## src/rtl/dpb_port_arbiter.sv

```systemverilog
// Two-requester arbiter for one single-port RAM.
// Each cycle, at most one requester's beat is passed straight through to the RAM.
// A requester can lock the port for a burst. A locked burst is forcibly released
// after BURST_MAX beats if the other requester is waiting.
// Read data returns one cycle after the grant. A tag bit routes it to the requester
// that issued the read.
module dpb_port_arbiter #(
    parameter int AW        = 13,
    parameter int DW        = 8,
    parameter int BURST_MAX = 16
) (
    input  logic          clk,
    input  logic          rst_n,
    input  logic          r0_req,
    input  logic          r0_we,
    input  logic          r0_lock,
    input  logic [AW-1:0] r0_addr,
    input  logic [DW-1:0] r0_wdata,
    input  logic          r1_req,
    input  logic          r1_we,
    input  logic          r1_lock,
    input  logic [AW-1:0] r1_addr,
    input  logic [DW-1:0] r1_wdata,
    output logic          r0_gnt,
    output logic          r1_gnt,
    output logic          r0_rvalid,
    output logic          r1_rvalid,
    output logic [DW-1:0] r0_rdata,
    output logic [DW-1:0] r1_rdata,
    output logic          ram_ce,
    output logic          ram_wre,
    output logic [AW-1:0] ram_ad,
    output logic [DW-1:0] ram_din,
    output logic          ram_oce,
    input  logic [DW-1:0] ram_dout
);

    typedef enum logic [1:0] {IDLE, OWN0, OWN1} state_t;

    // Last beat of a burst; the beat counter never exceeds this value.
    localparam logic [7:0] BC_TOP = 8'(BURST_MAX - 1);

    state_t        state, state_next;
    logic [7:0]    bc, bc_next;
    logic          last, last_next;
    logic          rd_pending, rd_tag;
    logic          gnt0_raw, gnt1_raw;
    logic          g0, g1, g_any, g_lock, g_other;
    logic [1:0]    rvalid_vec;
    logic [DW-1:0] rdata_vec [2];
    logic [DW-1:0] hold [2];

    // Grant selection: round-robin tie-break in IDLE; only the owner may be granted while a burst is locked.
    always_comb begin
        gnt0_raw = 1'b0;
        gnt1_raw = 1'b0;
        case (state)
            IDLE: begin
                if (r0_req && r1_req) begin
                    gnt0_raw = last;
                    gnt1_raw = ~last;
                end else begin
                    gnt0_raw = r0_req;
                    gnt1_raw = r1_req;
                end
            end
            OWN0:    gnt0_raw = r0_req;
            OWN1:    gnt1_raw = r1_req;
            default: ;
        endcase
    end

    // No beat can reach the RAM while reset is held.
    assign g0      = gnt0_raw & rst_n;
    assign g1      = gnt1_raw & rst_n;
    assign g_any   = g0 | g1;
    assign g_lock  = g0 ? r0_lock : r1_lock;
    assign g_other = g0 ? r1_req : r0_req;

    assign r0_gnt  = g0;
    assign r1_gnt  = g1;
    assign ram_ce  = g_any;
    assign ram_wre = g0 ? r0_we : (g1 ? r1_we : 1'b0);
    assign ram_ad  = g0 ? r0_addr : r1_addr;
    assign ram_din = g0 ? r0_wdata : r1_wdata;
    assign ram_oce = 1'b1;

    // Next state: take ownership on a locked beat; release on an unlocked beat or a forced release; count burst beats.
    always_comb begin
        state_next = state;
        bc_next    = bc;
        last_next  = last;
        if (g_any) begin
            last_next = g1;
            if (state == IDLE) begin
                if (g_lock) begin
                    state_next = g0 ? OWN0 : OWN1;
                    bc_next    = 8'd1;
                end
            end else if (!g_lock || (bc == BC_TOP && g_other)) begin
                state_next = IDLE;
                bc_next    = 8'd0;
            end else if (bc != BC_TOP) begin
                bc_next = bc + 8'd1;
            end
        end
    end

    // Register the arbitration state.
    always_ff @(posedge clk or negedge rst_n) begin
        if (!rst_n) begin
            state <= IDLE;
            bc    <= 8'd0;
            last  <= 1'b1;
        end else begin
            state <= state_next;
            bc    <= bc_next;
            last  <= last_next;
        end
    end

    // Track which requester owns the read whose data arrives on the next cycle.
    always_ff @(posedge clk or negedge rst_n) begin
        if (!rst_n) begin
            rd_pending <= 1'b0;
            rd_tag     <= 1'b0;
        end else begin
            rd_pending <= g_any & ~ram_wre;
            if (g_any && !ram_wre) rd_tag <= g1;
        end
    end

    genvar gi;
    generate
        for (gi = 0; gi < 2; gi++) begin : g_rd
            assign rvalid_vec[gi] = rd_pending & (rd_tag == 1'(gi));
            assign rdata_vec[gi]  = rvalid_vec[gi] ? ram_dout : hold[gi];

            // Keep the last returned word so rdata stays stable between reads.
            always_ff @(posedge clk or negedge rst_n) begin
                if (!rst_n)              hold[gi] <= '0;
                else if (rvalid_vec[gi]) hold[gi] <= ram_dout;
            end
        end
    endgenerate

    assign r0_rvalid = rvalid_vec[0];
    assign r1_rvalid = rvalid_vec[1];
    assign r0_rdata  = rdata_vec[0];
    assign r1_rdata  = rdata_vec[1];

endmodule
```

## config.mk

```make
export PLATFORM = asap7
export DESIGN_NAME = dpb_port_arbiter
export DESIGN_NICKNAME = d
export VERILOG_FILES = /design/src/rtl/dpb_port_arbiter.sv
export SDC_FILE = /design/constraint.sdc
export NUM_CORES = 1
export LEC_CHECK = 0
export ABC_CLOCK_PERIOD_IN_PS = 750
export BUFFER_PORTS_ARGS = -buffer_cell BUFx2_ASAP7_75t_R
export CORE_MARGIN = 2
export CORE_UTILIZATION = 52
export CORNER = TC
export DETAILED_ROUTE_END_ITERATION = 16
export PLACE_DENSITY = 0.87
export SLEW_MARGIN = 20
export SYNTH_ARGS = -nofsm -noshare
export SYNTH_HDL_FRONTEND = slang
export SYNTH_SLANG_ARGS = --single-unit
```

## constraint.sdc

```tcl
# times in ps, capacitances in fF
create_clock -name clk -period 750 [get_ports clk]
set_clock_uncertainty 10 [all_clocks]
set_input_delay 75 -clock clk [delete_from_list [all_inputs] [get_ports clk]]
set_output_delay 75 -clock clk [all_outputs]
set_load 2 [all_outputs]
```

Word level (Yosys, flattened, before mapping)
Cells that the tools add are included. W data, S select, Z words.

Register bits: 29. Input bits: 58. Output and inout port bits: 44. Word-level logic and storage cells: 53.

Add/subtract/negate cells: 1. Equal/unequal tests: 5. Mux-type cells: 20. Bitwise gates (word level): 9. Reductions and logical operators: 11.

Operators with widths (count): $mux W8 (7); $mux W13 (1); $add A8 B1 Y8 const B (1); $eq A8 B4 Y1 const B (1); $mux W2 (4); $ne A8 B4 Y1 const B (1); $mux W1 (6); $reduce_and A3 Y1 (2); $and A1 B1 Y1 (5); $pmux W1 S2 (2); $logic_and A1 B1 Y1 (3); $not A1 Y1 (3); $reduce_bool A3 Y1 (1); $eq A2 B1 Y1 const B (1); $eq A2 B2 Y1 const B (1); $logic_not A1 Y1 (2); $logic_not A2 Y1 (1); $ne A2 B2 Y1 const B (1); $reduce_bool A2 Y1 (1); $logic_or A1 B1 Y1 (1); $or A1 B1 Y1 (1).

Logic depth before layout (Yosys ltp)
Gate-level depths: netlist of the first run.

Word-level depth: 9. Mapped depth: 8. Depth with buffers taken out: 6.

Worst setup path before layout of the first run
Ideal clock, no wire load.

Kind: register -> register. Start: register state[1]. End: register bc[1]. Setup time: 28.6 ps. Arrival time: 244.1 ps. Required time: 711.4 ps. Path slack: 467.3 ps. Cell stages (with the launch flop): 8. Path buffers: 2. Period minus slack after synthesis: 282.7 ps. Cells stage by stage: DFFASRHQNx1 BUFx6f AND3x4 AO21x1 AO221x1 BUFx6f OR4x1 OAI21x1.

Longest elaborated chain between the ends: 8. Elaborated cells between the ends (all ways): 18. Classes of those cells: 3 x eq/ne; 6 x mux; 3 x bitwise; 6 x reduce/logical.

Ends and longest elaborated chain: start: declaration (RTL line 43) `state_t state, state_next;`; start signal: assignment (RTL line 116) `state <= state_next;`; $eq A2 B1 Y1 or $logic_not A2 Y1 (tied branches) (RTL line 57, 95); $pmux W1 S2 (RTL line 57) `case (state)`; $and A1 B1 Y1 (RTL line 74) `assign g0 = gnt0_raw & rst_n;`; $mux W1 (on tied branches) (RTL line 77, 78); $logic_not A1 Y1 or $logic_and A1 B1 Y1 (tied branches) (RTL line 100) `end else if (!g_lock || (bc == BC_TOP && g_other)) begin`; $logic_or A1 B1 Y1 (RTL line 100); $reduce_bool A3 Y1 (no line) or $mux W8 (tied branches); $reduce_and A3 Y1 (no line) or $mux W8 (tied branches); end signal: assignment (RTL line 117) `bc <= bc_next;`; end: declaration (RTL line 44) `logic [7:0] bc, bc_next;`.

Several ways; a longest one is shown, not always the timed one. A chain may end at the register's enable or synchronous reset.

Worst setup path in the final report of the first run
Start: register state[0]. End: output ram_ad[7].

Longest elaborated chain between the ends: 4. Elaborated cells between the ends (all ways): 5. Classes of those cells: 1 x eq/ne; 2 x mux; 1 x bitwise; 1 x reduce/logical.

Ends and longest elaborated chain: $eq A2 B1 Y1 or $logic_not A2 Y1 (tied branches) (RTL line 57); $pmux W1 S2 * (RTL line 57); $and A1 B1 Y1 * (RTL line 74); $mux W13 * (RTL line 84) `assign ram_ad = g0 ? r0_addr : r1_addr;`; end: declaration (RTL line 32) `output logic [AW-1:0] ram_ad,`.

Every way passes the cells marked *; elsewhere a longest branch is shown, timed or not.

==> results of run 1 <==
[per-layer routing]
layer | track usage, % | up-vias | routed length (um)
M7 | 0 | - | 0
M6 | 0 | 0 | 0
M5 | 4.95 | 0 | 114
M4 | 2.71 | 87 | 84
M3 | 12.3 | 212 | 307
M2 | 12.9 | 1208 | 211
M1 | - | 916 | -
[metrics by stage]
| stage | setup slack (ps) | instance area [um^2] | total power, mW | hold slack (ps) |
|---|---|---|---|---|
| final | 324 | 37.3 | 0.0744 | 36.1 |
| after global routing | 309 | 37.3 | 0.0773 | 32.6 |
| after CTS | 330 | 37.3 | 0.0750 | 35.4 |
| after detailed placement | 327 | 36.5 | 0.0410 | 52.7 |
| after global placement | 334 | 36.5 | 0.0409 | 52.6 |
| after floorplan | 467 | 29.1 | 0.0324 | 38.3 |
[flip-flops by register name, summed over array words and instances, names as in the netlist]
name	cells
hold	16
rd_pending	1
rd_tag	1
bc	8
state	2
last	1
[critical path: stages, from the launching register on]
cell	delay (ps)
DFFASRHQNx1	93
NAND3x2	70
NAND2x2	56
AO21x1	37
BUFx2	24
[worst min-delay path by stage]
stage                                   end  slack [ps]  cells past startpoint
after floorplan            last$_DFFE_PN1P_          38                      0
after CTS                 hold[6]$_DFF_PN0_          35                      2
after detailed placement  bc[1]$_DFFE_PN0P_          53                      1
final                     hold[5]$_DFF_PN0_          36                      1
after global routing      hold[6]$_DFF_PN0_          33                      2
after global placement    bc[1]$_DFFE_PN0P_          53                      1
[where the power goes]
group / switching, mW / total (mW) / internal [mW]
clock network: 0.0152 / 0.0343 / 0.0191
logic: 0.00656 / 0.0133 / 0.00668
registers: 0 / 0.0268 / 0.0268
[final cells by class]
class / instances / area [um^2] / area share, %
Multi-Input combinational cell: 140 / 14.4 / 38.6
Sequential cell: 29 / 11.0 / 29.5
Timing Repair Buffer: 100 / 7.29 / 19.5
Tap cell: 52 / 1.52 / 4.06
Tie cell: 30 / 1.31 / 3.52
Inverter: 20 / 0.948 / 2.54
Clock buffer: 8 / 0.846 / 2.27
[Yosys cell counts, types with 2 or more instances]
library cell   n  area, um^2
INVx1         18       0.787
BUFx6f         4       0.583
OAI21x1        8       0.933
AND2x2         3       0.262
AND2x4         3       0.437
AND3x1        23        2.01
OA21x2        19        1.94
OR3x1          6       0.525
AO21x1        25        2.19
AO32x1         4       0.467
OA211x2        2       0.233
OR4x1          2       0.204
BUFx2         12       0.875
NAND2x1       24        2.10
OR2x2          4       0.350
DFFASRHQNx1   29        11.0
[placed cells by master (no fill, tap or decap), drive strengths merged, types with 2 or more instances in the layout]
cell type	synthesis	routed
BUF	16	108
TIEHI	1	30
DFFASRHQN	29	29
AO21	25	25
NAND2	25	25
AND3	24	24
INV	20	20
OA21	19	19
OAI21	8	8
OR3	6	6
AND2	6	6
AO32	5	5
OR2	4	4
OR4	3	3
OA211	2	2
NAND3	2	2
AO221	2	2
[kinds of logic after synthesis]
| kind of cell | count (synthesis) | synth area share (%) |
|---|---|---|
| other | 1 | 0.157 |
| xor gates and xnor gates | 1 | 0.628 |
| AOI/OAI and AO/OA | 66 | 25.4 |
| and+or+nand+nor | 73 | 25.7 |
| DFF | 29 | 39.5 |
| buffers and inverters | 36 | 8.63 |
==> metrics.txt, run 1 <==
Yosys warning count 1; main flop type after synthesis DFFASRHQNx1; IO Port Bufs 100; Detail Placement HPWL 607 um; grt total ovfl 0; # fillers 267; first-pass GRT wire length 1090 um; RSZ-0062 raised after global routing no; PwrDens 1990 mW/mm^2; setup tns final 0 ps; Critical Path RT 665 ps; period utilization 56.8%; H-tree levels 2; Clk Latency, worst-skew pair 50 ps; CTS Buf Count 5; final setup fails 0; arrival time worst endpoint 341 ps; Post-synth ARST share 100%; Chip Height 11.3 um; crit path launch type register; max-slew violations 0; router iterations before antenna repair 4; clk root buf BUFx2; largest net degree at the start of global routing 35; post-layout util 73.5%; initial cell density of the core 54.8%; Hold Crit Class in -> async; run status finished, final reports clean; count of nets after finishing 384; Routed Antenna Nets 0; Layout Cells excl Fill 379; critical path class reg -> out; leakage power 31.5 nW; worst-path fanout max 24; P&R area growth vs syn 34.0%; share of cells above drive strength 1 45.6%; gpl congestion 0.556; Die Area 128 um^2; Hold Buf Count CTS 0; CP Capture Point ram_ad[7]; FF-to-FF Start state[0]$_DFFE_PN0P_; FF-to-FF path depth 6; CTS clk-pin slew, worst paths 28 ps; library cells used by synthesis 36; Yosys reg bits 29; Rel. slew slack 54.2%; Peak VDD IR 0.854 mV; Mapped Cells 206; clock sinks 29; Iter 0 DRT Violations 94; Max Freq 2350 MHz; TritonCTS clock tree done; Core Region 50.8 um^2; reg-to-reg endpoint bc[3]$_DFFE_PN0P_; Syn Area/Cell 0.135 um^2; Tmin final 426 ps; Critical path origin state[0]$_DFFE_PN0P_; via density per instance 6.39; via count 2423; actual slew at the worst max-slew pin 147 ps; wire per inst 1.89 um; cts repair resizes 0; Antenna diodes 0; Longest Clk Path Bufs 2; I/O Pins 102; DRC viols 0; CP Capture Type output port; dpl cells 371; vias in the first global route 2202; GRT Total Usage 6.64%; die width 11.3 um; Final Hold Fails 0; Seq/Total Area, Yosys 39.5%; Rows 26; reg2reg setup slack 376 ps; setup bufs post-CTS 0; final WL 718 um; Synth Cell Area 27.9 um^2; max-cap viol count 0
Power figures use the tool's default switching activity.
==> run 2, diff against run 1 <==
ABC_CLOCK_PERIOD_IN_PS = 430   (was 750)
CORE_UTILIZATION = 48   (was 52)
PLACE_DENSITY = 0.81   (was 0.87)
clock period = 430 ps   (was 750 ps; I/O delays follow)
==> run 2 against run 1 <==
Effect of this change: count of clock-buffer cells in the layout down 1; via count down 1.6%; worst setup slack worse by 280 ps; core utilization down 4.7 points; register-to-register slack worse by 290 ps; global-route usage down 0.072 points; first-iteration DRC count up 9.6%; sequential power up 74%; largest cell class unchanged; largest power group unchanged.
==> metrics.txt, run 2 (synthesis gave the netlist of run 1 again) <==
DRC viols 0; via density per instance 6.12; die width 11.6 um; H-tree levels 2; max FFs per register 16; vias in the first global route 2324; Final Hold Fails 0; Die Area 135 um^2; count of nets after finishing 393; critical path class reg -> out; setup tns final 0 ps; FF-to-FF Start state[0]$_DFFE_PN0P_; final hold slack 4.06 ps; CP Capture Point ram_ad[0]; most common cell after layout, fill and taps aside BUFx2; # fillers 305; Critical Path RT 377 ps; run status finished, final reports clean; CP Capture Type output port; Clk Latency, worst-skew pair 51 ps; most frequent cells in the layout 113 x BUFx2, 30 x TIEHIx1, 29 x DFFASRHQNx1; total power 0.122 mW; grt total ovfl 0; leakage power 32.0 nW; TritonCTS clock tree done; setup ws final 44.8 ps; DR WL M4 184 um; wire per inst 1.90 um; CTS Buf Count 5; Routed Antenna Nets 0; Tmin final 385 ps; clock sinks 29; P&R area growth vs syn 36.1%; Iter 0 DRT Violations 103; largest net degree at the start of global routing 25; actual slew at the worst max-slew pin 101 ps; max-cap viol count 0; first-pass GRT wire length 1150 um; Layout Cells excl Fill 390; Max Freq 2600 MHz; top flop regs hold (16), bc (8), state (2); gpl congestion 0.574; share of cells above drive strength 1 47.0%; I/O Pins 102; FF-to-FF path depth 5; final setup fails 0; Longest Clk Path Bufs 2; worst-path fanout max 24; Antenna diodes 0; reg-to-reg endpoint bc[3]$_DFFE_PN0P_; cts repair resizes 0; IO Port Bufs 100; setup bufs post-CTS 0; arrival time worst endpoint 332 ps; CTS clk-pin slew, worst paths 30 ps; crit path launch type register; max-slew violations 0; Critical path origin state[0]$_DFFE_PN0P_; dpl cell area 36.7 um^2; clk root buf BUFx2; RSZ-0062 raised after global routing no; WL M2 232 um; via count 2385; Detail Placement HPWL 619 um; dpl cells 375; post-layout util 68.8%; period utilization 89.6%; reg2reg setup slack 91 ps; Peak VDD IR 1.07 mV; Chip Height 11.6 um; GRT Total Usage 6.57%; Reg with most FFs hold; router iterations before antenna repair 4; initial cell density of the core 50.6%; Rows 27; PwrDens 3220 mW/mm^2; Core Region 55.1 um^2; Hold Crit Class in -> reg; pre-CTS WS 101 ps; Rel. slew slack 68.4%; WL M3 288 um; final WL 741 um; Layout Cell Area excl Fill 37.9 um^2
## run 2: cell count changes in the layout (fill, tap and decap cells not counted)
cell    before  now
BUFx3        0    2
BUFx8        0    1
BUFx10       2    0
BUFx2      106  113
INVx3        1    2
## run 2: worst min path at each step
| stage | depth (start not counted) | startpoint | slack [ps] | end |
|---|---|---|---|---|
| final | 2 | ram_dout[1] | 4 | hold[9]$_DFF_PN0_ |
| after floorplan | 0 | rst_n | 6 | last$_DFFE_PN1P_ |
| after detailed placement | 1 | rst_n | 39 | bc[6]$_DFFE_PN0P_ |
| after global routing | 2 | ram_dout[1] | 0.8 | hold[9]$_DFF_PN0_ |
| after global placement | 1 | rst_n | 39 | bc[6]$_DFFE_PN0P_ |
| after CTS | 2 | ram_dout[0] | 3 | hold[8]$_DFF_PN0_ |
## run 2: layer usage
| layer | vias to the layer above | GRT usage (%) | share of wire [%] |
|---|---|---|---|
| M3 | 209 | 10.9 | 39 |
| M1 | 934 | - | - |
| M7 | - | 0 | 0 |
| M2 | 1199 | 11.3 | 31 |
| M6 | 0 | 0 | 0 |
| M5 | 0 | 2.14 | 4.7 |
| M4 | 43 | 8.63 | 25 |
## run 2: critical path, cell delays in order (launching register included)
cell,delay [ps]
DFFASRHQNx1,93
NAND3x2,69
NAND2x2,22
BUFx3,39
AO21x1,29
BUFx2,23
## run 2: area by class of cell
| class | count | area (um^2) | share of cell area (%) |
|---|---|---|---|
| clock buffer | 7 | 0.612 | 1.62 |
| clock inverter | 1 | 0.0729 | 0.192 |
| inverter | 20 | 0.948 | 2.50 |
| multi-input combinational | 140 | 14.4 | 38.0 |
| sequential | 29 | 11.0 | 29.0 |
| tap | 54 | 1.57 | 4.15 |
| tie | 30 | 1.31 | 3.46 |
| timing repair buffer | 109 | 7.98 | 21.0 |
## run 2: power breakdown
group	internal, mW	leakage (nW)	switching (mW)	total [mW]
Clock	0.0227	0.725	0.0282	0.0509
Combinational	0.0126	26.9	0.0119	0.0245
Sequential	0.0467	4.39	0	0.0467
## run 2: what timing repair did
item / CTS / global route
endpoints found under the setup margin: 0 / 0
hold buffers: 3 / 4
hold endpoints to repair: 6 / 6
==> run 3, diff against run 2 <==
CORE_ASPECT_RATIO = 2   (was default)
==> run 3 against run 2 <==
Effect of this change: via count down 1.1%; hold slack worse by 0.18 ps; critical path type unchanged; core utilization down 0.28 points; combinational power down 4%; fmax increased by 1.3%; total power down 3.8%; non-clock buffer count fell by 5; sequential share of layout area shrank 0.20 points; count of clock-buffer cells in the layout stayed put; sequential power hardly changed; largest cell class unchanged; clock power fell by 7.5%.
==> metrics.txt, run 3 (synthesis gave the netlist of run 1 again) <==
run status finished, final reports clean; Hold Crit Class in -> reg; max-cap viol count 0; arrival time worst endpoint 327 ps; CP Capture Type output port; max FFs per register 16; vias in the first global route 2264; depth of the worst hold-timing path 2; setup tns final 0 ps; router iterations before antenna repair 2; Longest Clk Path Bufs 2; Chip Height 14.8 um; initial cell density of the core 50.0%; most common cell after layout, fill and taps aside BUFx2; leakage power 31.6 nW; via density per instance 5.78; first-pass GRT wire length 1130 um; grt total ovfl 0; IO Port Bufs 100; Layout Cells excl Fill 408; dpl cells 399; WL M3 361 um; Final Hold Fails 0; Reg with most FFs hold; RSZ-0062 raised after global routing no; gpl congestion 0.577; FF-to-FF path depth 5; Peak VDD IR 1.67 mV; CP delay by family, top flip-flops; CP Depth 5; wire per inst 1.82 um; H-tree levels 2; top routing layer in use M5; Detail Placement HPWL 649 um; crit path launch type register; clock sinks 29; Routed Antenna Nets 0; max-slew violations 0; TritonCTS clock tree done; Cell Chain, Critical Path NAND3x2, NAND2x2, BUFx3, AO21x1, BUFx2; Max Freq 2630 MHz; top flop regs hold (16), bc (8), state (2); total power 0.118 mW; via count 2358; DRC viols 0; CTS clk-pin slew, worst paths 29 ps; period utilization 88.5%; largest net degree at the start of global routing 25; GRT Total Usage 6.45%; Die Area 139 um^2; clk root buf BUFx2; count of nets after finishing 388; cts repair resizes 0; share of cells above drive strength 1 46.1%; CP peak stage delay 92 ps; WL M2 210 um; P&R area growth vs syn 37.0%; Rows 39; critical path's slowest cell DFFASRHQNx1; Clk Latency, worst-skew pair 51 ps; Rel. slew slack 68.9%; final WL 741 um; Tmin final 380 ps; Core Region 55.7 um^2; Critical Path RT 377 ps; Iter 0 DRT Violations 37; die width 9.39 um; CP Buf/Inv Count 2; I/O Pins 102; Antenna diodes 0; final setup fails 0; post-layout util 68.5%; CTS Buf Count 5; actual slew at the worst max-slew pin 99.5 ps; DR WL M4 110 um; most frequent cells in the layout 108 x BUFx2, 30 x TIEHIx1, 29 x DFFASRHQNx1; worst-path fanout max 24; critical path class reg -> out; PwrDens 3080 mW/mm^2
-- run 3: changes by cell type in the layout (fill, tap and decap cells not counted) --
cell | before | now
BUFx2 | 113 | 108
INVx3 | 2 | 1
-- run 3: area by class of cell --
class,instances,area [um^2]
sequential,29,11.0
tap,78,2.27
clock buffer,7,0.612
fill,316,17.6
multi-input combinational,140,14.4
timing repair buffer,104,7.61
tie,30,1.31
inverter,20,0.948
-- run 3: timing repair --
action / 4_1_cts / 5_1_grt
setup buffers: 0 / 0
endpoints found under the setup margin: 0 / 0
hold buffers: 2 / 0
endpoints found under the hold margin: 5 / 0
-- run 3: through the flow --
step / instance area [um^2] / hold slack [ps] / worst slack (ps)
after floorplan: 29.1 / 6.33 / 147
after detailed placement: 37.4 / 37.6 / 101
after CTS: 38.2 / 2.66 / 49.6
after global routing: 38.2 / 0.699 / 36.6
final: 38.2 / 3.88 / 49.6
after global placement: 37.4 / 36.7 / 105
-- run 3: final timing paths --
path,slack [ps],to,start
setup / recovery,50,ram_ad[0],state[0]$_DFFE_PN0P_
hold reg to reg,52,bc[1]$_DFFE_PN0P_,bc[1]$_DFFE_PN0P_
setup reg to reg,92,bc[3]$_DFFE_PN0P_,state[0]$_DFFE_PN0P_
max in group asynchronous,347,bc[6]$_DFFE_PN0P_,rst_n
hold / removal,4,hold[6]$_DFF_PN0_,ram_dout[6]
min in group asynchronous,19,rd_tag$_DFFE_PN0P_,rst_n
-- run 3: worst register-to-register path, stage by stage, from the launching register on --
cell and delay, ps:
DFFASRHQNx1 92, NAND3x2 69, AO21x1 46, AO221x1 57, OAI21x1 20, AO32x2 38
-- run 3: report_power, final --
part	internal (mW)	leakage [nW]	total (mW)	switching (mW)
registers	0.0468	4.39	0.0468	0
clock network	0.0218	0.648	0.0471	0.0254
logic	0.0120	26.5	0.0236	0.0115
-- run 3: layer usage --
| metal | vias to the layer above | GRT usage [%] |
|---|---|---|
| M7 | - | 0 |
| M6 | 0 | 0 |
| M5 | 0 | 4.23 |
| M4 | 53 | 4.96 |
| M3 | 156 | 13.4 |
| M2 | 1226 | 9.14 |
| M1 | 923 | - |
